Note: the PDK is modified. The flow below ran on IHP SG13G2 with a modified .lib file, in which the cells' delays, pin capacitances and power were randomly rescaled. The results are therefore not those of the original IHP SG13G2. The other PDK files (.lef, .gds, wire RC) are unchanged.

`src/rtl/muldiv_pkg.sv`:
```
// Shared constants for the multiply/divide unit: func opcodes and FSM state encoding.
package muldiv_pkg;

    localparam logic [5:0] FuncMthi  = 6'd17;
    localparam logic [5:0] FuncMtlo  = 6'd19;
    localparam logic [5:0] FuncMult  = 6'd24;
    localparam logic [5:0] FuncMultu = 6'd25;
    localparam logic [5:0] FuncDiv   = 6'd26;
    localparam logic [5:0] FuncDivu  = 6'd27;

    typedef enum logic [1:0] {
        StIdle   = 2'd0,
        StRun    = 2'd1,
        StFinish = 2'd2
    } state_e;

endpackage

```
`src/rtl/sign_fix.sv`:
```
// Conditional two's-complement negate: result = neg ? -value : value.
module sign_fix #(
    parameter int unsigned WIDTH = 32
) (
    input  logic [WIDTH-1:0] value,
    input  logic             neg,
    output logic [WIDTH-1:0] result
);

    always_comb begin
        result = neg ? (~value + WIDTH'(1)) : value;
    end

endmodule

```
`src/rtl/muldiv_unit.sv`:
```
// Iterative multiply/divide unit with HI/LO registers: shift-add multiply and restoring
// shift-subtract divide on operand magnitudes, sign fix-up applied in FINISH.
module muldiv_unit
    import muldiv_pkg::*;
#(
    parameter int unsigned WIDTH = 32,
    parameter int unsigned CNT_W = 6
) (
    input  logic             clock,
    input  logic             reset,
    input  logic             start,
    input  logic [5:0]       func,
    input  logic [WIDTH-1:0] data_a,
    input  logic [WIDTH-1:0] data_b,
    output logic             busy,
    output logic             done,
    output logic             div_zero,
    output logic [WIDTH-1:0] hi,
    output logic [WIDTH-1:0] lo
);

    state_e           state_q, state_d;
    logic [CNT_W-1:0] cnt_q, cnt_d;
    logic [5:0]       func_q, func_d;
    logic [WIDTH-1:0] acc_q, acc_d;
    logic [WIDTH-1:0] mq_q, mq_d;
    logic [WIDTH-1:0] mcand_q, mcand_d;
    logic [WIDTH-1:0] hi_q, hi_d;
    logic [WIDTH-1:0] lo_q, lo_d;
    logic             neg_res_q, neg_res_d;
    logic             neg_rem_q, neg_rem_d;
    logic             dz_q, dz_d;
    logic             done_q, done_d;
    logic             div_zero_q, div_zero_d;

    logic             start_op, start_signed, start_div, run_div;
    logic [WIDTH-1:0] mag_a, mag_b, quo_fix, rem_fix;
    logic [2*WIDTH-1:0] prod_fix;
    logic [WIDTH:0]   mul_sum, div_rem, div_diff;

    assign start_op     = (func == FuncMult) || (func == FuncMultu) ||
                          (func == FuncDiv)  || (func == FuncDivu);
    assign start_signed = (func == FuncMult) || (func == FuncDiv);
    assign start_div    = (func == FuncDiv)  || (func == FuncDivu);
    assign run_div      = (func_q == FuncDiv) || (func_q == FuncDivu);

    sign_fix #(.WIDTH(WIDTH)) u_fix_a (
        .value  (data_a),
        .neg    (start_signed & data_a[WIDTH-1]),
        .result (mag_a)
    );

    sign_fix #(.WIDTH(WIDTH)) u_fix_b (
        .value  (data_b),
        .neg    (start_signed & data_b[WIDTH-1]),
        .result (mag_b)
    );

    sign_fix #(.WIDTH(2*WIDTH)) u_fix_prod (
        .value  ({acc_q, mq_q}),
        .neg    (neg_res_q),
        .result (prod_fix)
    );

    sign_fix #(.WIDTH(WIDTH)) u_fix_quo (
        .value  (mq_q),
        .neg    (neg_res_q),
        .result (quo_fix)
    );

    sign_fix #(.WIDTH(WIDTH)) u_fix_rem (
        .value  (acc_q),
        .neg    (neg_rem_q),
        .result (rem_fix)
    );

    // Multiply: acc:mq holds partial product, multiplier bits shift out of mq's LSB.
    // Divide: acc holds the partial remainder, mq shifts dividend out and quotient in.
    assign mul_sum  = {1'b0, acc_q} + (mq_q[0] ? {1'b0, mcand_q} : '0);
    assign div_rem  = {acc_q, mq_q[WIDTH-1]};
    assign div_diff = div_rem - {1'b0, mcand_q};

    always_comb begin
        state_d    = state_q;
        cnt_d      = cnt_q;
        func_d     = func_q;
        acc_d      = acc_q;
        mq_d       = mq_q;
        mcand_d    = mcand_q;
        hi_d       = hi_q;
        lo_d       = lo_q;
        neg_res_d  = neg_res_q;
        neg_rem_d  = neg_rem_q;
        dz_d       = dz_q;
        done_d     = 1'b0;
        div_zero_d = 1'b0;

        case (state_q)
            StIdle: begin
                if (start && start_op) begin
                    func_d    = func;
                    cnt_d     = '0;
                    acc_d     = '0;
                    mq_d      = start_div ? mag_a : mag_b;
                    mcand_d   = start_div ? mag_b : mag_a;
                    neg_res_d = start_signed & (data_a[WIDTH-1] ^ data_b[WIDTH-1]);
                    neg_rem_d = start_signed & data_a[WIDTH-1];
                    dz_d      = start_div && (data_b == '0);
                    // Divide by zero bypasses RUN and reports from FINISH one edge later.
                    state_d   = (start_div && (data_b == '0)) ? StFinish : StRun;
                end else if (start && (func == FuncMthi)) begin
                    hi_d = data_a;
                end else if (start && (func == FuncMtlo)) begin
                    lo_d = data_a;
                end
            end
            StRun: begin
                if (run_div) begin
                    if (!div_diff[WIDTH]) begin
                        acc_d = div_diff[WIDTH-1:0];
                        mq_d  = {mq_q[WIDTH-2:0], 1'b1};
                    end else begin
                        acc_d = div_rem[WIDTH-1:0];
                        mq_d  = {mq_q[WIDTH-2:0], 1'b0};
                    end
                end else begin
                    {acc_d, mq_d} = {mul_sum, mq_q[WIDTH-1:1]};
                end
                cnt_d = cnt_q + CNT_W'(1);
                if (cnt_q == CNT_W'(WIDTH - 1)) begin
                    state_d = StFinish;
                end
            end
            StFinish: begin
                done_d  = 1'b1;
                state_d = StIdle;
                if (dz_q) begin
                    div_zero_d = 1'b1;
                end else if (run_div) begin
                    hi_d = rem_fix;
                    lo_d = quo_fix;
                end else begin
                    {hi_d, lo_d} = prod_fix;
                end
            end
            default: state_d = StIdle;
        endcase
    end

    always_ff @(posedge clock or negedge reset) begin
        if (!reset) begin
            state_q    <= StIdle;
            cnt_q      <= '0;
            func_q     <= '0;
            acc_q      <= '0;
            mq_q       <= '0;
            mcand_q    <= '0;
            hi_q       <= '0;
            lo_q       <= '0;
            neg_res_q  <= 1'b0;
            neg_rem_q  <= 1'b0;
            dz_q       <= 1'b0;
            done_q     <= 1'b0;
            div_zero_q <= 1'b0;
        end else begin
            state_q    <= state_d;
            cnt_q      <= cnt_d;
            func_q     <= func_d;
            acc_q      <= acc_d;
            mq_q       <= mq_d;
            mcand_q    <= mcand_d;
            hi_q       <= hi_d;
            lo_q       <= lo_d;
            neg_res_q  <= neg_res_d;
            neg_rem_q  <= neg_rem_d;
            dz_q       <= dz_d;
            done_q     <= done_d;
            div_zero_q <= div_zero_d;
        end
    end

    assign busy     = (state_q != StIdle);
    assign done     = done_q;
    assign div_zero = div_zero_q;
    assign hi       = hi_q;
    assign lo       = lo_q;

endmodule

```
`config.mk`:
```
export PLATFORM = ihp-sg13g2
export DESIGN_NAME = muldiv_unit
export DESIGN_NICKNAME = d
export VERILOG_FILES = /design/src/rtl/muldiv_pkg.sv /design/src/rtl/sign_fix.sv /design/src/rtl/muldiv_unit.sv
export SDC_FILE = /design/constraint.sdc
export NUM_CORES = 1
export LEC_CHECK = 0
export BUFFER_PORTS_ARGS = -buffer_cell sg13g2_buf_2
export CAP_MARGIN = 10
export CORE_ASPECT_RATIO = 0.8
export CORE_MARGIN = 20
export CORE_UTILIZATION = 55
export DETAILED_ROUTE_END_ITERATION = 12
export LIB_FILES = /design/modified/sg13g2_stdcell_typ_1p20V_25C.lib
export PLACE_DENSITY = 0.78
export SYNTH_ARGS = -nofsm -noshare
export SYNTH_HDL_FRONTEND = slang
export SYNTH_SLANG_ARGS = --single-unit
```
`constraint.sdc`:
```
create_clock -name clock -period 11.7 [get_ports clock]
set_input_delay 3.51 -clock clock [delete_from_list [all_inputs] [get_ports clock]]
set_output_delay 3.51 -clock clock [all_outputs]
set_load 0.01 [all_outputs]
```
`ihp-sg13g2_excerpts/config.mk`:
```
# Excerpt of ihp-sg13g2/config.mk
# The design's config.mk overrides what is set with ?=.
export DONT_USE_CELLS += \
sg13g2_lgcp_1 \
sg13g2_sighold \
sg13g2_slgcp_1 \
sg13g2_dfrbp_2
export IO_PLACER_V ?= Metal2
export IO_PLACER_H ?= Metal3
export MIN_ROUTING_LAYER    ?= Metal2
export MAX_ROUTING_LAYER    ?= Metal5
```
`ihp-sg13g2_excerpts/tech.lef`:
```
# Excerpt of ihp-sg13g2/lef/sg13g2_tech.lef
LAYER Metal1
  TYPE ROUTING ;
  DIRECTION HORIZONTAL ;
  PITCH 0.42 ;
  WIDTH 0.16 ;
END Metal1
LAYER Metal2
  TYPE ROUTING ;
  DIRECTION VERTICAL ;
  PITCH 0.48 ;
  WIDTH 0.20 ;
END Metal2
LAYER Metal3
  TYPE ROUTING ;
  DIRECTION HORIZONTAL ;
  PITCH 0.42 ;
  WIDTH 0.20 ;
END Metal3
LAYER Metal4
  TYPE ROUTING ;
  DIRECTION VERTICAL ;
  PITCH 0.48 ;
  WIDTH 0.20 ;
END Metal4
LAYER Metal5
  TYPE ROUTING ;
  DIRECTION HORIZONTAL ;
  PITCH 0.42 ;
  WIDTH 0.20 ;
END Metal5
# Excerpt of ihp-sg13g2/lef/sg13g2_stdcell.lef
SITE CoreSite
  CLASS CORE ;
  SIZE 0.48 BY 3.78 ;
END CoreSite
```
`ihp-sg13g2_excerpts/setRC.tcl`:
```
# Excerpt of ihp-sg13g2/setRC.tcl
# kohm/um and pF/um, for estimates until the routed wires are extracted.
set_layer_rc -layer Metal2 -resistance 2.53519E-03 -capacitance 1.69121E-04
set_layer_rc -layer Metal3 -resistance 1.54329E-03 -capacitance 1.82832E-04
set_layer_rc -layer Metal4 -resistance 6.31424E-04 -capacitance 1.66454E-04
set_layer_rc -layer Metal5 -resistance 6.84051E-04 -capacitance 8.57431E-05
set_wire_rc -signal -resistance 2.07259E-03 -capacitance 1.73072E-04
set_wire_rc -clock -resistance 2.48603E-03 -capacitance 1.44812E-04
```
`ihp-sg13g2_excerpts/modified/cells.lib`:
```
/* modified .lib (not the original values) */
/* An excerpt, not the whole library; the values are the modified ones that the flow read. Cells:
   for some kinds of gate, the type with the most instances after synthesis (run 1). It also covers
   part of the worst setup path after layout (run 1). Delay tables are given for some arcs of that
   path, cut to the rows and columns near its slews and loads. Further tables are examples, with
   their first few index points only. Everything else is left out. */
/* /design/modified/sg13g2_stdcell_typ_1p20V_25C.lib (modified) */
library (sg13g2_stdcell_typ_1p20V_25C) {
  delay_model : table_lookup;
  capacitive_load_unit (1,pf);
  leakage_power_unit : "1pW";
  time_unit : "1ns";
  voltage_unit : "1V";
  input_threshold_pct_fall : 50;
  input_threshold_pct_rise : 50;
  nom_voltage : 1.2;
  output_threshold_pct_fall : 50;
  output_threshold_pct_rise : 50;
  slew_lower_threshold_pct_fall : 20;
  slew_lower_threshold_pct_rise : 20;
  slew_upper_threshold_pct_fall : 80;
  slew_upper_threshold_pct_rise : 80;
  power_lut_template (POWER_7x7ds1) {
    variable_1 : input_transition_time;
    variable_2 : total_output_net_capacitance;
  }
  lu_table_template (TIMING_DELAY_7x7ds1) {
    variable_1 : input_net_transition;
    variable_2 : total_output_net_capacitance;
  }
  power_lut_template (passive_POWER_7x1ds1) {
    variable_1 : input_transition_time;
  }
  cell (sg13g2_a21oi_1) {
    area : 9.072;
    cell_leakage_power : 135.083;
    pin (Y) {
      direction : "output";
      function : "!((A1*A2)+B1)";
      timing () {
        related_pin : "A1";
        timing_sense : negative_unate;
        timing_type : combinational;
        cell_rise (TIMING_DELAY_7x7ds1) {
          index_1 ("0.0186, 0.0966, 0.174");
          index_2 ("0.001, 0.0234, 0.039");
          values ( \
            "0.0694271, 0.26448, 0.397729", \
            "0.107519, 0.31252, 0.446396", \
            "0.12837, 0.352909, 0.488489" \
          );
        }
      }
    }
    pin (A1) {
      direction : "input";
      capacitance : 0.00201933;
    }
    pin (A2) {
      direction : "input";
      capacitance : 0.00204316;
    }
    pin (B1) {
      direction : "input";
      capacitance : 0.00192845;
    }
  }
  cell (sg13g2_and2_1) {
    area : 9.072;
    cell_leakage_power : 110.088;
    pin (X) {
      direction : "output";
      function : "(A*B)";
      timing () {
        related_pin : "A";
        timing_sense : positive_unate;
        timing_type : combinational;
        cell_rise (TIMING_DELAY_7x7ds1) {
          index_1 ("0.0186, 0.0966, 0.174");
          index_2 ("0.001, 0.0234");
          values ( \
            "0.0689494, 0.140485", \
            "0.102427, 0.174975", \
            "0.124395, 0.197803" \
          );
        }
      }
    }
    pin (A) {
      direction : "input";
      capacitance : 0.00231373;
    }
    pin (B) {
      direction : "input";
      capacitance : 0.00230787;
    }
  }
  cell (sg13g2_buf_1) {
    area : 7.2576;
    cell_leakage_power : 110.317;
    pin (X) {
      direction : "output";
      function : "A";
    }
    pin (A) {
      direction : "input";
      capacitance : 0.00190125;
    }
  }
  cell (sg13g2_buf_2) {
    area : 9.072;
    pin (X) {
      direction : "output";
      function : "A";
      timing () {
        related_pin : "A";
        timing_sense : positive_unate;
        timing_type : combinational;
        cell_fall (TIMING_DELAY_7x7ds1) {
          index_1 ("0.0186, 0.0966, 0.174");
          index_2 ("0.001, 0.0468");
          values ( \
            "0.0818039, 0.164241", \
            "0.13042, 0.2146", \
            "0.162384, 0.249115" \
          );
        }
      }
    }
    pin (A) {
      direction : "input";
      capacitance : 0.00220018;
    }
  }
  cell (sg13g2_dfrbpq_1) {
    area : 48.9888;
    cell_leakage_power : 362.466;
    pin (Q) {
      direction : "output";
      function : "IQ";
      timing () {
        related_pin : "CLK";
        timing_sense : non_unate;
        timing_type : rising_edge;
        cell_rise (TIMING_DELAY_7x7ds1) {
          index_1 ("0.0186, 0.0966, 0.174");
          index_2 ("0.001, 0.0234");
          values ( \
            "0.276672, 0.392154", \
            "0.343173, 0.459673", \
            "0.388607, 0.504892" \
          );
        }
      }
    }
    pin (CLK) {
      direction : "input";
      capacitance : 0.00268659;
      internal_power () {
        rise_power (passive_POWER_7x1ds1) {
          index_1 ("0.0186, 0.0966");
          values ( \
            "0.0122619, 0.0118332" \
          );
        }
      }
    }
    pin (D) {
      direction : "input";
      capacitance : 0.00137703;
    }
    pin (RESET_B) {
      direction : "input";
      capacitance : 0.00493406;
    }
    ff (IQ,IQN) {
      clear : "RESET_B'";
      clocked_on : "CLK";
      next_state : "D";
    }
  }
  cell (sg13g2_inv_1) {
    area : 5.4432;
    cell_leakage_power : 68.6735;
    pin (Y) {
      direction : "output";
      function : "!(A)";
      timing () {
        related_pin : "A";
        timing_sense : negative_unate;
        timing_type : combinational;
        cell_rise (TIMING_DELAY_7x7ds1) {
          index_1 ("0.0186, 0.0966, 0.174");
          index_2 ("0.001, 0.0234");
          values ( \
            "0.0242663, 0.100178", \
            "0.0470034, 0.150307", \
            "0.058362, 0.190015" \
          );
        }
      }
    }
    pin (A) {
      direction : "input";
      capacitance : 0.00283878;
    }
  }
  cell (sg13g2_mux2_1) {
    area : 18.144;
    cell_leakage_power : 189.681;
    pin (X) {
      direction : "output";
      function : "(!S*A0)+(S*A1)";
      timing () {
        related_pin : "A1";
        timing_sense : positive_unate;
        timing_type : combinational;
        cell_fall (TIMING_DELAY_7x7ds1) {
          index_1 ("0.0966, 0.174");
          index_2 ("0.001, 0.0234");
          values ( \
            "0.149263, 0.237147", \
            "0.177131, 0.26748" \
          );
        }
      }
    }
    pin (A0) {
      direction : "input";
      capacitance : 0.0025303;
    }
    pin (A1) {
      direction : "input";
      capacitance : 0.002625;
    }
    pin (S) {
      direction : "input";
      capacitance : 0.00459578;
    }
  }
  cell (sg13g2_nand2_1) {
    area : 7.2576;
    cell_leakage_power : 86.9328;
    pin (Y) {
      direction : "output";
      function : "!(A*B)";
    }
    pin (A) {
      direction : "input";
      capacitance : 0.00196243;
    }
    pin (B) {
      direction : "input";
      capacitance : 0.00202512;
    }
  }
  cell (sg13g2_nand4_1) {
    area : 10.8864;
    pin (Y) {
      direction : "output";
      function : "!(A*B*C*D)";
      timing () {
        related_pin : "B";
        timing_sense : negative_unate;
        timing_type : combinational;
        cell_fall (TIMING_DELAY_7x7ds1) {
          index_1 ("0.0186, 0.0966, 0.174, 0.3294");
          index_2 ("0.001, 0.0234, 0.039");
          values ( \
            "0.121792, 0.426129, 0.63532", \
            "0.166049, 0.480895, 0.691112", \
            "0.197567, 0.532827, 0.74459", \
            "0.243107, 0.627276, 0.847878" \
          );
        }
      }
    }
    pin (A) {
      direction : "input";
      capacitance : 0.0019523;
    }
    pin (B) {
      direction : "input";
      capacitance : 0.00204703;
    }
    pin (C) {
      direction : "input";
      capacitance : 0.00205977;
    }
    pin (D) {
      direction : "input";
      capacitance : 0.00203955;
    }
  }
  cell (sg13g2_nor2_1) {
    area : 7.2576;
    cell_leakage_power : 63.8511;
    pin (Y) {
      direction : "output";
      function : "!(A+B)";
    }
    pin (A) {
      direction : "input";
      capacitance : 0.00237173;
    }
    pin (B) {
      direction : "input";
      capacitance : 0.00227687;
    }
  }
  cell (sg13g2_nor2b_1) {
    area : 9.072;
    pin (Y) {
      direction : "output";
      function : "!(A+!B_N)";
      timing () {
        related_pin : "B_N";
        timing_sense : positive_unate;
        timing_type : combinational;
        cell_rise (TIMING_DELAY_7x7ds1) {
          index_1 ("0.0186, 0.0966");
          index_2 ("0.001, 0.0234");
          values ( \
            "0.0826742, 0.233679", \
            "0.121243, 0.272533" \
          );
        }
      }
    }
    pin (A) {
      direction : "input";
      capacitance : 0.00228031;
    }
    pin (B_N) {
      direction : "input";
      capacitance : 0.00176743;
    }
  }
  cell (sg13g2_o21ai_1) {
    area : 9.072;
    cell_leakage_power : 103.845;
    pin (Y) {
      direction : "output";
      function : "!((A1+A2)*B1)";
      timing () {
        related_pin : "A2";
        timing_sense : negative_unate;
        timing_type : combinational;
        cell_fall (TIMING_DELAY_7x7ds1) {
          index_1 ("0.0966, 0.174, 0.3294");
          index_2 ("0.001, 0.0234");
          values ( \
            "0.110741, 0.298672", \
            "0.13323, 0.349844", \
            "0.159834, 0.43225" \
          );
        }
      }
      internal_power () {
        related_pin : "B1";
        rise_power (POWER_7x7ds1) {
          index_1 ("0.0186, 0.0966, 0.174");
          index_2 ("0.001, 0.0234");
          values ( \
            "0.00217494, 0.00283448", \
            "0.00197797, 0.00253137", \
            "0.0021684, 0.00234559" \
          );
        }
      }
    }
    pin (A1) {
      direction : "input";
      capacitance : 0.00276467;
    }
    pin (A2) {
      direction : "input";
      capacitance : 0.00273929;
    }
    pin (B1) {
      direction : "input";
      capacitance : 0.0026319;
    }
  }
  cell (sg13g2_or2_1) {
    area : 9.072;
    cell_leakage_power : 95.3628;
    pin (X) {
      direction : "output";
      function : "(A+B)";
    }
    pin (A) {
      direction : "input";
      capacitance : 0.00234531;
    }
    pin (B) {
      direction : "input";
      capacitance : 0.00218226;
    }
  }
  cell (sg13g2_or4_1) {
    area : 14.5152;
    pin (X) {
      direction : "output";
      function : "(A+B+C+D)";
      timing () {
        related_pin : "B";
        timing_sense : positive_unate;
        timing_type : combinational;
        cell_fall (TIMING_DELAY_7x7ds1) {
          index_1 ("0.0186, 0.0966, 0.174");
          index_2 ("0.001, 0.0234, 0.039");
          values ( \
            "0.20671, 0.305814, 0.352824", \
            "0.23695, 0.336233, 0.383449", \
            "0.259529, 0.359507, 0.406991" \
          );
        }
      }
    }
    pin (A) {
      direction : "input";
      capacitance : 0.00245846;
    }
    pin (B) {
      direction : "input";
      capacitance : 0.00237229;
    }
    pin (C) {
      direction : "input";
      capacitance : 0.00234117;
    }
    pin (D) {
      direction : "input";
      capacitance : 0.00226318;
    }
  }
  cell (sg13g2_xnor2_1) {
    area : 14.5152;
    cell_leakage_power : 214.244;
    pin (Y) {
      direction : "output";
      function : "!(A^B)";
      timing () {
        related_pin : "A";
        timing_sense : non_unate;
        timing_type : combinational;
        cell_rise (TIMING_DELAY_7x7ds1) {
          index_1 ("0.0186, 0.0966, 0.174");
          index_2 ("0.001, 0.0234");
          values ( \
            "0.0592917, 0.203192", \
            "0.0893122, 0.238255", \
            "0.107961, 0.26854" \
          );
        }
      }
      internal_power () {
        related_pin : "B";
        rise_power (POWER_7x7ds1) {
          index_1 ("0.0186, 0.0966");
          index_2 ("0.001, 0.0234, 0.039");
          values ( \
            "0.0070001, 0.00697101, 0.00681219", \
            "0.00670337, 0.00684211, 0.00680839" \
          );
        }
      }
    }
    pin (A) {
      direction : "input";
      capacitance : 0.00382282;
    }
    pin (B) {
      direction : "input";
      capacitance : 0.00346005;
    }
  }
}
```
# results with the modified .lib
Cells and area after synthesis (run 1), for the excerpt's cell types
{"cell": "o21ai_1", "n": 268, "area_um2": 2431.3}
{"cell": "nand2_1", "n": 259, "area_um2": 1879.7}
{"cell": "nor2_1", "n": 241, "area_um2": 1749.1}
{"cell": "buf_1", "n": 235, "area_um2": 1705.5}
{"cell": "a21oi_1", "n": 210, "area_um2": 1905.1}
{"cell": "dfrbpq_1", "n": 178, "area_um2": 8720.0}
{"cell": "xnor2_1", "n": 168, "area_um2": 2438.6}
{"cell": "inv_1", "n": 69, "area_um2": 375.6}
{"cell": "mux2_1", "n": 63, "area_um2": 1143.1}
{"cell": "buf_2", "n": 52, "area_um2": 471.7}
{"cell": "and2_1", "n": 44, "area_um2": 399.2}
{"cell": "nor2b_1", "n": 35, "area_um2": 317.5}
{"cell": "or2_1", "n": 27, "area_um2": 244.9}
{"cell": "nand4_1", "n": 19, "area_um2": 206.8}
{"cell": "or4_1", "n": 10, "area_um2": 145.2}
{"cell": "other types (19)", "n": 422, "area_um2": 5024.1}
{"cell": "all cells", "n": 2300, "area_um2": 29157.4}

Slew, load and delay along the final worst setup path (run 1)
Loads are pin plus wire capacitance. Wire resistance can move a delay away from a plain table lookup.
{"block": "layout_launch", "path_type": "input -> register", "port_arrival_ns": 3.5100}
{"cell": "buf_2", "arc": "A -> X", "edges": "fall -> fall", "wire_delay_in_ns": 0.0000, "input_slew_ns": 0.0001, "fanout": 6, "output_load_pF": 0.0237, "arc_delay_ns": 0.1107, "t_out_ns": 3.6207}
{"cell": "or4_1", "arc": "B -> X", "edges": "fall -> fall", "wire_delay_in_ns": 0.0002, "input_slew_ns": 0.0636, "fanout": 3, "output_load_pF": 0.0109, "arc_delay_ns": 0.2678, "t_out_ns": 3.8888}
{"cell": "nor4_1", "arc": "C -> Y", "edges": "fall -> rise", "wire_delay_in_ns": 0.0001, "input_slew_ns": 0.0750, "fanout": 3, "output_load_pF": 0.0217, "arc_delay_ns": 0.4168, "t_out_ns": 4.3056}
{"cell": "and4_1", "arc": "D -> X", "edges": "rise -> rise", "wire_delay_in_ns": 0.0006, "input_slew_ns": 0.4668, "fanout": 4, "output_load_pF": 0.0170, "arc_delay_ns": 0.3163, "t_out_ns": 4.6225}
{"cell": "nand4_1", "arc": "B -> Y", "edges": "rise -> fall", "wire_delay_in_ns": 0.0002, "input_slew_ns": 0.1009, "fanout": 4, "output_load_pF": 0.0231, "arc_delay_ns": 0.4789, "t_out_ns": 5.1016}
{"cell": "or4_1", "arc": "C -> X", "edges": "fall -> fall", "wire_delay_in_ns": 0.0005, "input_slew_ns": 0.4738, "fanout": 5, "output_load_pF": 0.0200, "arc_delay_ns": 0.3984, "t_out_ns": 5.5005}
{"cell": "or4_1", "arc": "C -> X", "edges": "fall -> fall", "wire_delay_in_ns": 0.0004, "input_slew_ns": 0.1226, "fanout": 2, "output_load_pF": 0.0092, "arc_delay_ns": 0.2635, "t_out_ns": 5.7645}
{"cell": "nor2_1", "arc": "B -> Y", "edges": "fall -> rise", "wire_delay_in_ns": 0.0001, "input_slew_ns": 0.0690, "fanout": 4, "output_load_pF": 0.0137, "arc_delay_ns": 0.1493, "t_out_ns": 5.9139}
{"cell": "and2_1", "arc": "A -> X", "edges": "rise -> rise", "wire_delay_in_ns": 0.0001, "input_slew_ns": 0.1520, "fanout": 2, "output_load_pF": 0.0099, "arc_delay_ns": 0.1471, "t_out_ns": 6.0611}
{"cell": "nor2b_1", "arc": "B_N -> Y", "edges": "rise -> rise", "wire_delay_in_ns": 0.0001, "input_slew_ns": 0.0569, "fanout": 2, "output_load_pF": 0.0059, "arc_delay_ns": 0.1345, "t_out_ns": 6.1958}
{"cell": "nor2b_1", "arc": "B_N -> Y", "edges": "rise -> rise", "wire_delay_in_ns": 0.0000, "input_slew_ns": 0.0818, "fanout": 2, "output_load_pF": 0.0060, "arc_delay_ns": 0.1475, "t_out_ns": 6.3433}
{"cell": "nor2b_1", "arc": "B_N -> Y", "edges": "rise -> rise", "wire_delay_in_ns": 0.0000, "input_slew_ns": 0.0845, "fanout": 2, "output_load_pF": 0.0115, "arc_delay_ns": 0.1860, "t_out_ns": 6.5293}
{"cell": "o21ai_1", "arc": "A2 -> Y", "edges": "rise -> fall", "wire_delay_in_ns": 0.0002, "input_slew_ns": 0.1303, "fanout": 2, "output_load_pF": 0.0068, "arc_delay_ns": 0.1723, "t_out_ns": 6.7018}
{"cell": "mux2_1", "arc": "A1 -> X", "edges": "fall -> fall", "wire_delay_in_ns": 0.0000, "input_slew_ns": 0.1107, "fanout": 1, "output_load_pF": 0.0054, "arc_delay_ns": 0.1717, "t_out_ns": 6.8735}
{"cell": "o21ai_1", "arc": "A2 -> Y", "edges": "fall -> rise", "wire_delay_in_ns": 0.0000, "input_slew_ns": 0.0498, "fanout": 1, "output_load_pF": 0.0039, "arc_delay_ns": 0.1616, "t_out_ns": 7.0351}
{"block": "layout_capture", "arrival_time_ns": 7.0352, "required_time_ns": 11.9318, "setup_slack_ns": 4.8966}

# results with the modified .lib
==> results of run 1 <==
==> synth_stat cells (23+ instances only) <==
| cell type | n |
|---|---|
| sg13g2_a21o_1 | 23 |
| sg13g2_nand3_1 | 34 |
| sg13g2_buf_1 | 235 |
| sg13g2_and2_1 | 44 |
| sg13g2_nor3_1 | 48 |
| sg13g2_a221oi_1 | 30 |
| sg13g2_nor2_1 | 241 |
| sg13g2_nor2b_1 | 35 |
| sg13g2_nand2b_1 | 75 |
| sg13g2_a22oi_1 | 48 |
| sg13g2_o21ai_1 | 268 |
| sg13g2_mux2_1 | 63 |
| sg13g2_a21oi_1 | 210 |
| sg13g2_or2_1 | 27 |
| sg13g2_inv_1 | 69 |
| sg13g2_xnor2_1 | 168 |
| sg13g2_dfrbpq_1 | 178 |
| sg13g2_xor2_1 | 81 |
| sg13g2_buf_2 | 52 |
| sg13g2_nand2_1 | 259 |
==> routing by layer <==
metal / part of all wire, % / track usage (%)
Metal3: 45 / 20.5
Metal4: 8.2 / 0.768
Metal2: 46 / 29.9
Metal5: 0.27 / 0
==> sequential cells by signal (all words and copies together), names as in the netlist, 2 cells and up <==
| register | flops |
|---|---|
| mcand_q | 32 |
| state_q | 2 |
| mq_q | 32 |
| acc_q | 32 |
| lo | 32 |
| func_q | 5 |
| hi | 32 |
| cnt_q | 6 |
==> logic make-up (layout without fill, tap and decap cells) <==
family                    after synthesis  count (layout)  synth area share [%]
and+or+nand+nor                       852             852                  24.6
AOI/OAI and AO/OA                     579             579                  19.2
buffers and inverters                 379             487                  10.0
xor gates and xnor gates              249             249                  12.4
DFF                                   178             178                  29.9
muxes                                  63              63                  3.92
==> final cells by class <==
class	count	area (um^2)
flip-flops and latches	178	8720
clock inverters	14	76.2
clock buffers	49	1500
fillers	2785	20400
multi-input cells	1743	17500
repair buffers	355	2830
inverters	69	376
==> power by group through the flow <==
stage                     logic [mW]  registers [mW]  clock network, mW
after global routing            1.66            1.35              0.687
after floorplan                 1.22            1.24                  0
after detailed placement        1.46            1.34                  0
after CTS                       1.47            1.33              0.659
after global placement          1.42            1.34                  0
final                           1.51            1.34              0.661
==> worst max-delay path: stages <==
cell and delay [ns]:
sg13g2_buf_2 0.11, sg13g2_or4_1 0.27, sg13g2_nor4_1 0.42, sg13g2_and4_1 0.32, sg13g2_nand4_1 0.48, sg13g2_or4_1 0.40
sg13g2_or4_1 0.26, sg13g2_nor2_1 0.15, sg13g2_and2_1 0.15, sg13g2_nor2b_1 0.13, sg13g2_nor2b_1 0.15, sg13g2_nor2b_1 0.19
sg13g2_o21ai_1 0.17, sg13g2_mux2_1 0.17, sg13g2_o21ai_1 0.16
==> final timing paths <==
kind                           start         to  slack, ns
setup reg to reg             mq_q[1]     hi[29]       6.98
setup / recovery           data_b[0]   mq_q[31]       4.90
hold reg to reg            func_q[2]  func_q[2]       0.46
hold / removal             func_q[2]  func_q[2]       0.46
max in group asynchronous      reset  acc_q[29]       6.00
min in group asynchronous      reset      hi[5]       3.42
==> summary.json, run 1 <==
{
  "holdCritPathClass": {"value": "reg2reg"},
  "post_synth.cell_area_avg": {"value": 12.7, "unit": "um^2"},
  "floorplan.die_area": {"value": 73200, "unit": "um^2"},
  "grt_max_degree": {"value": 17},
  "clock_slew_seen_by_the_registers_of_the_worst_setup_and_hold_paths": {"value": 0.04, "unit": "ns"},
  "synth_top_area_share": {"value": 29.9, "unit": "%"},
  "setup.worst_path.class": {"value": "in2reg"},
  "drtIter0Drc": {"value": 1350},
  "slew_headroom": {"value": 71.8, "unit": "%"},
  "comb_power_share": {"value": 43.0, "unit": "%"},
  "initial_antenna_violation_count": {"value": 0},
  "r2r.worst_path.cells": {"value": 14},
  "totalPowerFinal": {"value": 3.51, "unit": "mW"},
  "syn_to_final_growth": {"value": 6.38, "unit": "%"},
  "antenna_cells": {"value": 0},
  "cts-root-to-sink-buffers": {"value": 3},
  "tapcell.inserted": {"value": 0},
  "port-buffer-count": {"value": 139},
  "cts.hold.buffers_added": {"value": 0},
  "clk-insertion-delay-late": {"value": 0.50, "unit": "ns"},
  "drive_above_1_share": {"value": 8.31, "unit": "%"},
  "dpl.cell_count": {"value": 2345},
  "post-route-min-period": {"value": 6.80, "unit": "ns"},
  "metal4RoutedLength": {"value": 5920, "unit": "um"},
  "postLayoutCoreUtil": {"value": 60.3, "unit": "%"},
  "crit_required": {"value": 11.93, "unit": "ns"},
  "clock.fmax": {"value": 147, "unit": "MHz"},
  "slew_viol_final": {"value": 0},
  "yosysUniqueCellTypes": {"value": 34},
  "dp_hpwl": {"value": 58400, "unit": "um"},
  "non_filler_instance_count_after_layout": {"value": 2408},
  "synthesis.area": {"value": 29200, "unit": "um^2"},
  "peakVddDrop": {"value": 3.95, "unit": "mV"},
  "worst_setup_path_end_kind": {"value": "flip-flop"},
  "wl_per_cell": {"value": 29.9, "unit": "um"},
  "gp_congestion": {"value": 0.567},
  "die_height": {"value": 246, "unit": "um"},
  "p_clk_share": {"value": 18.8, "unit": "%"},
  "via_per_inst": {"value": 6.84},
  "cts_made_buffers": {"value": 49},
  "crit_fanout": {"value": 6},
  "cts_max_level": {"value": 5},
  "timing.max_cap.violations": {"value": 0},
  "leakage": {"value": 1500, "unit": "nW"},
  "via_count_of_the_first_global_routing_pass": {"value": 15600},
  "setup_repair_after_global_routing_missed_its_margin": {"value": "no"},
  "setup-violations-final": {"value": 0},
  "die-width": {"value": 297, "unit": "um"},
  "ys_seq_elements": {"value": 178},
  "hold_viol": {"value": 0},
  "cts_post_setup_buffers_inserted": {"value": 0},
  "clock-skew-final": {"value": 0.0119, "unit": "ns"},
  "post_cts_resized": {"value": 0},
  "failing_checks": {"value": "max-fanout violations"},
  "vias": {"value": 16500},
  "number_of_nets_at_the_end_of_the_flow": {"value": 2469},
  "initial_drt_pass_iterations": {"value": 5},
  "floorplan.core_area": {"value": 51400, "unit": "um^2"},
  "grt_overflow": {"value": 0},
  "post-route-period-util": {"value": 58.1, "unit": "%"},
  "syn_inst_count": {"value": 2300},
  "grt_first_pass_wirelength": {"value": 109000, "unit": "um"},
  "holdWs": {"value": 0.458, "unit": "ns"},
  "synth_fp_nets": {"value": 2373},
  "placed_instance_area": {"value": 29400, "unit": "um^2"},
  "power.switching": {"value": 1.17, "unit": "mW"},
  "p_per_area": {"value": 113, "unit": "nW/um^2"},
  "global_route.usage.total": {"value": 12.5, "unit": "%"},
  "cts_tree": {"value": "done"},
  "synthesis.yosys.warnings": {"value": 1},
  "fin_setup_tns": {"value": 0, "unit": "ns"},
  "dominant_register_cell_in_the_synthesized_netlist": {"value": "sg13g2_dfrbpq_1"},
  "initial_core_util": {"value": 56.7, "unit": "%"},
  "cp-start-kind": {"value": "input pin"},
  "synth_top_cells_by_area": {"value": "sg13g2_dfrbpq_1, sg13g2_xnor2_1, sg13g2_o21ai_1, sg13g2_a21oi_1, sg13g2_nand2_1"},
  "row_count": {"value": 53},
  "layout.cells.most_common_list": {"value": "sg13g2_o21ai_1, sg13g2_nand2_1, sg13g2_nor2_1"},
  "routed_wirelength": {"value": 72100, "unit": "um"},
  "stdcell_area": {"value": 31000, "unit": "um^2"},
  "min_delay_path_depth": {"value": 1},
  "wire_length_on_metal2": {"value": 33300, "unit": "um"},
  "run_status": {"value": "finished, violations left"},
  "synth.largest_area_cell": {"value": "sg13g2_dfrbpq_1"},
  "fin_ws": {"value": 4.90, "unit": "ns"},
  "final_antenna_net_count": {"value": 0},
  "io_pins": {"value": 140},
  "netSwitchingFraction": {"value": 33.5, "unit": "%"},
  "clock_sink_total": {"value": 178},
  "routed-wl-metal3": {"value": 32600, "unit": "um"},
  "power.sequential.fraction": {"value": 38.1, "unit": "%"},
  "worst-endpoint-arrival": {"value": 7.04, "unit": "ns"},
  "cts_root_buffer": {"value": "sg13g2_buf_8"},
  "remaining_drc_errors": {"value": 0},
  "synth-seq-area-share": {"value": 29.9, "unit": "%"},
  "power.internal": {"value": 2.33, "unit": "mW"},
  "pins_over_their_fanout_limit": {"value": 1},
  "max_slew.worst_pin.slew": {"value": 0.707, "unit": "ns"},
  "layout.cells.most_common": {"value": "sg13g2_o21ai_1"},
  "place_worst_setup_slack": {"value": 4.49, "unit": "ns"}
}
No activity file was read; power rests on OpenSTA's default activity.
==> inputs of run 2 (changes only) <==
Settings changed: ABC_AREA from default to 1.
Clock period 11.7 ns to 7.1 ns, I/O delays scaled along.
# results with the modified .lib
==> run 2 against run 1 <==
The flow still finishes with violations (max-fanout violations). Combinational power is 65% higher. Wire length grew 2.9%. Global-route usage up 1.1 points. Utilization increased by 1.4 points. Non-clock buffer count is 34 lower. Via count increased by 4.0%. Synthesized cell count rose by 9.1%. Critical path type unchanged. Critical endpoint is now mq_q[30]. Largest power group unchanged.
==> summary.json, run 2 <==
{
  "dp_hpwl": {"value": 60400, "unit": "um", "change": "was 58400 um"},
  "via_per_inst": {"value": 6.38, "change": "was 6.84"},
  "netlist_top_cells_count": {"value": "sg13g2_nor2_1, sg13g2_inv_1, sg13g2_nor3_1", "change": "was sg13g2_o21ai_1, sg13g2_nand2_1, sg13g2_nor2_1"},
  "synthesis.area": {"value": 28100, "unit": "um^2", "change": "was 29200 um^2"},
  "failing_checks": {"value": "max-fanout violations", "change": "unchanged"},
  "via_count_of_the_first_global_routing_pass": {"value": 16600, "change": "was 15600"},
  "grt_first_pass_wirelength": {"value": 113000, "unit": "um", "change": "was 109000 um"},
  "tapcell.inserted": {"value": 0, "change": "unchanged"},
  "slew_viol_final": {"value": 0, "change": "unchanged"},
  "clock-skew-final": {"value": 0.0106, "unit": "ns", "change": "was 0.0119 ns"},
  "clock_slew_seen_by_the_registers_of_the_worst_setup_and_hold_paths": {"value": 0.04, "unit": "ns", "change": "about the same"},
  "number_of_nets_at_the_end_of_the_flow": {"value": 2746, "change": "was 2469"},
  "synth_top_area_share": {"value": 31.0, "unit": "%", "change": "was 29.9%"},
  "routed_wirelength": {"value": 74100, "unit": "um", "change": "was 72100 um"},
  "holdWs": {"value": 0.459, "unit": "ns", "change": "was 0.458 ns"},
  "synth-seq-area-share": {"value": 31.0, "unit": "%", "change": "was 29.9%"},
  "p_per_area": {"value": 197, "unit": "nW/um^2", "change": "was 113 nW/um^2"},
  "worst-endpoint-arrival": {"value": 6.48, "unit": "ns", "change": "was 7.04 ns"},
  "cp_top_family": {"value": "simple AND/OR/NAND/NOR gates", "change": "unchanged"},
  "run_status": {"value": "finished, violations left", "change": "unchanged"},
  "placed_instance_area": {"value": 29000, "unit": "um^2", "change": "was 29400 um^2"},
  "gp_congestion": {"value": 0.568, "change": "was 0.567"},
  "layout.cells.most_common": {"value": "sg13g2_nor2_1", "change": "was sg13g2_o21ai_1"},
  "setup-violations-final": {"value": 0, "change": "unchanged"},
  "post_cts_resized": {"value": 0, "change": "unchanged"},
  "pins_over_their_fanout_limit": {"value": 1, "change": "unchanged"},
  "fin_setup_tns": {"value": 0, "unit": "ns", "change": "unchanged"},
  "stdcell_area": {"value": 30600, "unit": "um^2", "change": "was 31000 um^2"},
  "io_pins": {"value": 140, "change": "unchanged"},
  "setup_repair_after_global_routing_missed_its_margin": {"value": "no", "change": "unchanged"},
  "post_synth.cell_area_avg": {"value": 11.2, "unit": "um^2", "change": "was 12.7 um^2"},
  "postLayoutCoreUtil": {"value": 61.6, "unit": "%", "change": "was 60.3%"},
  "place_worst_setup_slack": {"value": 0.425, "unit": "ns", "change": "was 4.49 ns"},
  "synth_xor_xnor_area_share": {"value": 7.02, "unit": "%", "change": "was 12.4%"},
  "clk-insertion-delay-late": {"value": 0.50, "unit": "ns", "change": "about the same"},
  "synth_fp_nets": {"value": 2583, "change": "was 2373"},
  "row_count": {"value": 52, "change": "was 53"},
  "port-buffer-count": {"value": 139, "change": "unchanged"},
  "cp_common_cell": {"value": "sg13g2_nand2_1"},
  "post-route-min-period": {"value": 6.23, "unit": "ns"},
  "wl_per_cell": {"value": 27.6, "unit": "um", "change": "was 29.9 um"},
  "slew_headroom": {"value": 73.5, "unit": "%", "change": "was 71.8%"},
  "hold_viol": {"value": 0, "change": "unchanged"},
  "dominant_register_cell_in_the_synthesized_netlist": {"value": "sg13g2_dfrbpq_1", "change": "unchanged"},
  "cts_max_level": {"value": 5, "change": "unchanged"},
  "vias": {"value": 17100, "change": "was 16500"},
  "syn_to_final_growth": {"value": 8.77, "unit": "%", "change": "was 6.38%"},
  "cts_root_buffer": {"value": "sg13g2_buf_8", "change": "unchanged"},
  "timing.max_cap.violations": {"value": 0, "change": "unchanged"},
  "die_height": {"value": 242, "unit": "um", "change": "was 246 um"},
  "syn_inst_count": {"value": 2510, "change": "was 2300"},
  "initial_core_util": {"value": 56.7, "unit": "%", "change": "about the same"},
  "layout.cells.most_common_list": {"value": "sg13g2_nor2_1, sg13g2_inv_1, sg13g2_nor3_1", "change": "was sg13g2_o21ai_1, sg13g2_nand2_1, sg13g2_nor2_1"},
  "cp-start-kind": {"value": "input pin", "change": "unchanged"},
  "setup.worst_path.class": {"value": "in2reg", "change": "unchanged"},
  "synthesis.yosys.warnings": {"value": 1, "change": "unchanged"},
  "synth-compound-area-share": {"value": 12.1, "unit": "%", "change": "was 19.2%"},
  "yosys.cell_count.top_type": {"value": "sg13g2_nor2_1", "change": "was sg13g2_o21ai_1"},
  "initial_drt_pass_iterations": {"value": 5, "change": "unchanged"},
  "max_stage_delay": {"value": 0.30, "unit": "ns", "change": "was 0.48 ns"},
  "cts_tree": {"value": "done", "change": "unchanged"},
  "synthMuxAreaShare": {"value": 0, "unit": "%", "change": "was 3.92%"},
  "drtIter0Drc": {"value": 1243, "change": "was 1350"},
  "cts-root-to-sink-buffers": {"value": 3, "change": "unchanged"},
  "grt_max_degree": {"value": 17, "change": "unchanged"},
  "synth_top_cells_by_area": {"value": "sg13g2_dfrbpq_1, sg13g2_nor2_1, sg13g2_nor3_1, sg13g2_a21oi_1, sg13g2_inv_1", "change": "was sg13g2_dfrbpq_1, sg13g2_xnor2_1, sg13g2_o21ai_1, sg13g2_a21oi_1, sg13g2_nand2_1"},
  "crit_required": {"value": 7.35, "unit": "ns", "change": "was 11.93 ns"},
  "crit_fanout": {"value": 3, "change": "was 6"},
  "synth-simple-area-share": {"value": 36.6, "unit": "%", "change": "was 24.6%"},
  "cts_post_setup_buffers_inserted": {"value": 0, "change": "unchanged"},
  "post-route-period-util": {"value": 87.8, "unit": "%"},
  "cts_made_buffers": {"value": 49, "change": "unchanged"},
  "yosysUniqueCellTypes": {"value": 35, "change": "was 34"},
  "global_route.usage.total": {"value": 13.6, "unit": "%", "change": "was 12.5%"},
  "cpMaxStageDelayCell": {"value": "sg13g2_nor4_1", "change": "was sg13g2_nand4_1"},
  "die-width": {"value": 293, "unit": "um", "change": "was 297 um"},
  "clock.fmax": {"value": 161, "unit": "MHz"},
  "floorplan.die_area": {"value": 70900, "unit": "um^2", "change": "was 73200 um^2"},
  "peakVddDrop": {"value": 4.10, "unit": "mV", "change": "was 3.95 mV"},
  "initial_antenna_violation_count": {"value": 0, "change": "unchanged"},
  "worst_setup_path_end_kind": {"value": "flip-flop", "change": "unchanged"},
  "floorplan.core_area": {"value": 49600, "unit": "um^2", "change": "was 51400 um^2"},
  "cts.hold.buffers_added": {"value": 0, "change": "unchanged"},
  "antenna_cells": {"value": 0, "change": "unchanged"},
  "clock_sink_total": {"value": 178, "change": "unchanged"},
  "synth.largest_area_cell": {"value": "sg13g2_dfrbpq_1", "change": "unchanged"},
  "drive_above_1_share": {"value": 8.68, "unit": "%", "change": "was 8.31%"},
  "ys_seq_elements": {"value": 178, "change": "unchanged"},
  "leakage": {"value": 1350, "unit": "nW", "change": "was 1500 nW"},
  "final_antenna_net_count": {"value": 0, "change": "unchanged"},
  "fin_ws": {"value": 0.870, "unit": "ns", "change": "was 4.90 ns"},
  "buffer_and_inverter_count_on_the_worst_path": {"value": 2, "change": "was 1"},
  "holdCritPathClass": {"value": "reg2reg", "change": "unchanged"},
  "largest_family_of_logic_cells_by_synthesized_area": {"value": "simple AND/OR/NAND/NOR gates", "change": "unchanged"},
  "max_slew.worst_pin.slew": {"value": 0.664, "unit": "ns", "change": "was 0.707 ns"},
  "grt_overflow": {"value": 0, "change": "unchanged"},
  "remaining_drc_errors": {"value": 0, "change": "unchanged"}
}
==> run 2: cell count changes after synthesis, moves of 65 or more <==
cell | before | now
sg13g2_inv_1 | 69 | 363
sg13g2_nor2_1 | 241 | 653
sg13g2_xnor2_1 | 168 | 103
sg13g2_nand2_1 | 259 | 84
sg13g2_nor3_1 | 48 | 328
sg13g2_a21oi_1 | 210 | 288
sg13g2_o21ai_1 | 268 | 22
sg13g2_buf_1 | 235 | 161
==> run 2: final timing paths <==
check                          start        end  slack [ns]  cells past startpoint
setup / recovery           data_b[1]   mq_q[30]        0.87                     25
max in group asynchronous      reset   cnt_q[4]        3.36                      6
min in group asynchronous      reset    mq_q[8]        1.97                      1
setup reg to reg             mq_q[1]     hi[29]        1.20                     32
hold reg to reg            func_q[2]  func_q[2]        0.46                      2
hold / removal             func_q[2]  func_q[2]        0.46                      2
==> run 2: power breakdown <==
group	switching [mW]	total [mW]	internal [mW]
combinational	1.47	2.49	1.02
clock	0.332	1.10	0.764
sequential	0.273	2.43	2.15
==> run 2: final cells by class <==
type	count	area [um^2]
timing repair buffer	321	2590
sequential	178	8720
clock inverter	14	76.2
inverter	371	2040
clock buffer	49	1500
fill	2812	19000
multi-input combinational	1752	15700
==> run 2: cell families (layout without fill, tap and decap cells) <==
| logic type | count (synthesis) | count (layout) |
|---|---|---|
| AND/OR/NAND/NOR | 1255 | 1255 |
| buffers and inverters | 580 | 755 |
| AO/OA/AOI/OAI | 361 | 361 |
| flip-flops | 178 | 178 |
| XOR/XNOR | 136 | 136 |
==> run 2: worst reg2reg max path, delay by kind of cell, from the launching register on <==
| family | cells | stage delay [ns] |
|---|---|---|
| compound gates | 1 | 0.25 |
| simple gates | 25 | 4.60 |
| buf+inv | 5 | 0.34 |
| flops | 1 | 0.40 |
| xor+xnor | 1 | 0.10 |
==> run 2: routing by layer <==
| metal | up-vias | wire length, um | part of all wire (%) | track usage, % |
|---|---|---|---|---|
| Metal4 | 26 | 6230 | 8.4 | 0.727 |
| Metal1 | 8355 | - | - | - |
| Metal3 | 852 | 34900 | 47 | 23.0 |
| Metal2 | 7904 | 32900 | 44 | 31.6 |
| Metal5 | - | 164 | 0.22 | 0 |
==> run 2: through the flow <==
stage	std cells	total power, mW
global placement	2622	4.75
CTS	2685	5.94
detailed placement	2622	4.84
finish	2685	6.01
floorplan	2510	4.12
global route	2685	6.38
==> inputs of run 3 (changes only) <==
Settings changed: ABC_AREA 1 to default.
# results with the modified .lib
==> run 3 against run 2 <==
The flow still finishes with violations (max-fanout violations). Sequential share of layout area decreased by 0.39 points. Critical path type unchanged. Global-route usage fell by 0.84 points. Total power fell by 3.7%. Clock power barely moved. Largest power group unchanged. Count of clock-buffer cells in the layout stayed put. Final area is 1.4% higher.
==> summary.json, run 3 (synthesis gave the netlist of run 1 again) <==
{
  "stdcell_area": {"value": 31000, "unit": "um^2", "change": "was 30600 um^2"},
  "layout.cells.most_common": {"value": "sg13g2_o21ai_1", "change": "was sg13g2_nor2_1"},
  "hold_viol": {"value": 0, "change": "unchanged"},
  "max_slew.worst_pin.slew": {"value": 0.843, "unit": "ns", "change": "was 0.664 ns"},
  "peakVddDrop": {"value": 13.3, "unit": "mV", "change": "was 4.10 mV"},
  "critical_path.cell_chain": {"value": "buf_2, or4_1, nor4_1, and4_1, nand4_1, or4_1, or4_1, nor2_1, and2_1, nor2b_1, nor2b_1, nor2b_1, o21ai_1, mux2_1, o21ai_1"},
  "clock.fmax": {"value": 183, "unit": "MHz", "change": "was 161 MHz"},
  "power.sequential.fraction": {"value": 38.1, "unit": "%", "change": "was 40.3%"},
  "max_stage_delay": {"value": 0.48, "unit": "ns", "change": "was 0.30 ns"},
  "via_count_of_the_first_global_routing_pass": {"value": 15700, "change": "was 16600"},
  "number_of_nets_at_the_end_of_the_flow": {"value": 2469, "change": "was 2746"},
  "post-route-min-period": {"value": 5.46, "unit": "ns", "change": "was 6.23 ns"},
  "layout.cells.most_common_list": {"value": "sg13g2_o21ai_1, sg13g2_nand2_1, sg13g2_nor2_1", "change": "was sg13g2_nor2_1, sg13g2_inv_1, sg13g2_nor3_1"},
  "post-route-period-util": {"value": 77.0, "unit": "%", "change": "was 87.8%"},
  "r2r.worst_path.cells": {"value": 19, "change": "was 32"},
  "post_cts_resized": {"value": 0, "change": "unchanged"},
  "initial_drt_pass_iterations": {"value": 5, "change": "unchanged"},
  "critical_path.reg2reg.startpoint": {"value": "mq_q[0]", "change": "was mq_q[1]"},
  "holdCritStartpoint": {"value": "func_q[2]", "change": "unchanged"},
  "cpMaxStageDelayCell": {"value": "sg13g2_nand4_1", "change": "was sg13g2_nor4_1"},
  "via_per_inst": {"value": 6.87, "change": "was 6.38"},
  "floorplan.core_area": {"value": 51400, "unit": "um^2", "change": "was 49600 um^2"},
  "worstHoldEndpoint": {"value": "func_q[2]", "change": "unchanged"},
  "cts_tree": {"value": "done", "change": "unchanged"},
  "tapcell.inserted": {"value": 0, "change": "unchanged"},
  "worst_setup_path_end_kind": {"value": "flip-flop", "change": "unchanged"},
  "power.switching": {"value": 1.95, "unit": "mW", "change": "was 2.08 mW"},
  "timing.max_cap.violations": {"value": 0, "change": "unchanged"},
  "syn_to_final_growth": {"value": 6.38, "unit": "%", "change": "was 8.77%"},
  "slew_viol_final": {"value": 0, "change": "unchanged"},
  "vias": {"value": 16500, "change": "was 17100"},
  "crit_fanout": {"value": 6, "change": "was 3"},
  "grt_overflow": {"value": 0, "change": "unchanged"},
  "row_count": {"value": 53, "change": "was 52"},
  "cts_post_setup_buffers_inserted": {"value": 0, "change": "unchanged"},
  "drtIter0Drc": {"value": 1201, "change": "was 1243"},
  "grt_max_degree": {"value": 17, "change": "unchanged"},
  "fin_ws": {"value": 1.64, "unit": "ns", "change": "was 0.870 ns"},
  "gp_congestion": {"value": 0.566, "change": "was 0.568"},
  "placed_instance_area": {"value": 29400, "unit": "um^2", "change": "was 29000 um^2"},
  "cts_made_buffers": {"value": 49, "change": "unchanged"},
  "comb_power_share": {"value": 43.1, "unit": "%", "change": "was 41.4%"},
  "setup_repair_after_global_routing_missed_its_margin": {"value": "no", "change": "unchanged"},
  "antenna_cells": {"value": 0, "change": "unchanged"},
  "place_worst_setup_slack": {"value": 1.29, "unit": "ns", "change": "was 0.425 ns"},
  "leakage": {"value": 1500, "unit": "nW", "change": "was 1350 nW"},
  "postLayoutCoreUtil": {"value": 60.3, "unit": "%", "change": "was 61.6%"},
  "drive_above_1_share": {"value": 8.31, "unit": "%", "change": "was 8.68%"},
  "wl_per_cell": {"value": 30.4, "unit": "um", "change": "was 27.6 um"},
  "fin_setup_tns": {"value": 0, "unit": "ns", "change": "unchanged"},
  "cts.hold.buffers_added": {"value": 0, "change": "unchanged"},
  "initial_antenna_violation_count": {"value": 0, "change": "unchanged"},
  "failing_checks": {"value": "max-fanout violations", "change": "unchanged"},
  "clock-skew-final": {"value": 0.00900, "unit": "ns", "change": "was 0.0106 ns"},
  "timing.reg2reg.setup_slack": {"value": 1.99, "unit": "ns", "change": "was 1.20 ns"},
  "crit_path_start": {"value": "data_b[0]", "change": "was data_b[1]"},
  "clock_sink_total": {"value": 178, "change": "unchanged"},
  "reg2reg_to": {"value": "acc_q[31]", "change": "was hi[29]"},
  "min_delay_path_depth": {"value": 1, "change": "was 2"},
  "filler_cell_count": {"value": 2799, "change": "was 2812"},
  "dp_hpwl": {"value": 59100, "unit": "um", "change": "was 60400 um"},
  "p_per_area": {"value": 187, "unit": "nW/um^2", "change": "was 197 nW/um^2"},
  "power.internal": {"value": 3.84, "unit": "mW", "change": "was 3.93 mW"},
  "setup.worst_path.class": {"value": "in2reg", "change": "unchanged"},
  "crit_required": {"value": 7.32, "unit": "ns", "change": "was 7.35 ns"},
  "remaining_drc_errors": {"value": 0, "change": "unchanged"},
  "p_clk_share": {"value": 18.8, "unit": "%", "change": "was 18.2%"},
  "worst-endpoint-arrival": {"value": 5.69, "unit": "ns", "change": "was 6.48 ns"},
  "die_height": {"value": 246, "unit": "um", "change": "was 242 um"},
  "final_antenna_net_count": {"value": 0, "change": "unchanged"},
  "cts_root_buffer": {"value": "sg13g2_buf_8", "change": "unchanged"},
  "global_route.usage.total": {"value": 12.8, "unit": "%", "change": "was 13.6%"},
  "grt_first_pass_wirelength": {"value": 111000, "unit": "um", "change": "was 113000 um"},
  "die-width": {"value": 297, "unit": "um", "change": "was 293 um"},
  "cts_max_level": {"value": 5, "change": "unchanged"},
  "port-buffer-count": {"value": 139, "change": "unchanged"},
  "run_status": {"value": "finished, violations left", "change": "unchanged"},
  "io_pins": {"value": 140, "change": "unchanged"},
  "cts-root-to-sink-buffers": {"value": 3, "change": "unchanged"},
  "slew_headroom": {"value": 66.4, "unit": "%", "change": "was 73.5%"},
  "routed_wirelength": {"value": 73100, "unit": "um", "change": "was 74100 um"},
  "setup-violations-final": {"value": 0, "change": "unchanged"},
  "initial_core_util": {"value": 56.7, "unit": "%", "change": "about the same"},
  "pins_over_their_fanout_limit": {"value": 1, "change": "unchanged"},
  "holdCritPathClass": {"value": "reg2reg", "change": "unchanged"},
  "floorplan.die_area": {"value": 73200, "unit": "um^2", "change": "was 70900 um^2"},
  "cp-start-kind": {"value": "input pin", "change": "unchanged"},
  "netSwitchingFraction": {"value": 33.6, "unit": "%", "change": "was 34.6%"},
  "clk-insertion-delay-late": {"value": 0.50, "unit": "ns", "change": "about the same"},
  "clock_slew_seen_by_the_registers_of_the_worst_setup_and_hold_paths": {"value": 0.04, "unit": "ns", "change": "about the same"}
}
## run 3: changes by cell type in the layout (fill, tap and decap cells not counted), sizes merged, moves of 34 or more
cell	previous run	this run
nor2	660	241
inv	385	83
nor3	339	49
o21ai	22	268
nand2	91	261
a21oi	290	210
xnor2	103	168
mux2	0	63
nand2b	13	76
nor2b	88	36
xor2	33	81
buf	370	404
## run 3: worst max path at each step
stage                     slack [ns]           to
after global routing            1.34  mcand_q[31]
after global placement          1.42  mcand_q[31]
after floorplan                 2.02     mq_q[31]
final                           1.64  mcand_q[31]
after detailed placement        1.29  mcand_q[31]
after CTS                       1.77  mcand_q[31]
## run 3: worst max-delay path, delay by kind of cell
family | cells | cell delay, ns
AO/OA/AOI/OAI | 2 | 0.33
AND/OR/NAND/NOR | 11 | 2.96
buffers and inverters | 1 | 0.11
multiplexers | 1 | 0.17
## run 3: layout make-up
cell class / count / area, um^2 / area share [%]
timing repair buffer: 355 / 2830 / 9.12
clock inverter: 14 / 76.2 / 0.246
clock buffer: 49 / 1500 / 4.85
multi-input combinational: 1743 / 17500 / 56.5
inverter: 69 / 376 / 1.21
sequential: 178 / 8720 / 28.1
## run 3: power by group through the flow
stage                     combinational [mW]  sequential [mW]  clock, mW
after floorplan                         2.00             2.04          0
after global placement                  2.34             2.20          0
after detailed placement                2.42             2.21          0
after CTS                               2.44             2.20       1.09
after global routing                    2.74             2.24       1.14
final                                   2.50             2.21       1.09
## run 3: stage by stage
step | std cells | hold WS, ns | power (mW)
6_report | 2408 | 0.451 | 5.79
5_1_grt | 2408 | 0.473 | 6.12
4_1_cts | 2408 | 0.451 | 5.73
3_5_place_dp | 2345 | 0.430 | 4.63
3_3_place_gp | 2345 | 0.426 | 4.54
2_1_floorplan | 2300 | 0.410 | 4.04
## run 3: per-layer routing
metal | GRT usage (%) | part of all wire (%) | wire, um | up-vias
Metal5 | 0.0372 | 0.27 | 197 | -
Metal4 | 1.11 | 8.3 | 6110 | 16
Metal1 | - | - | - | 7936
Metal3 | 20.5 | 45 | 32900 | 877
Metal2 | 30.5 | 46 | 33900 | 7708
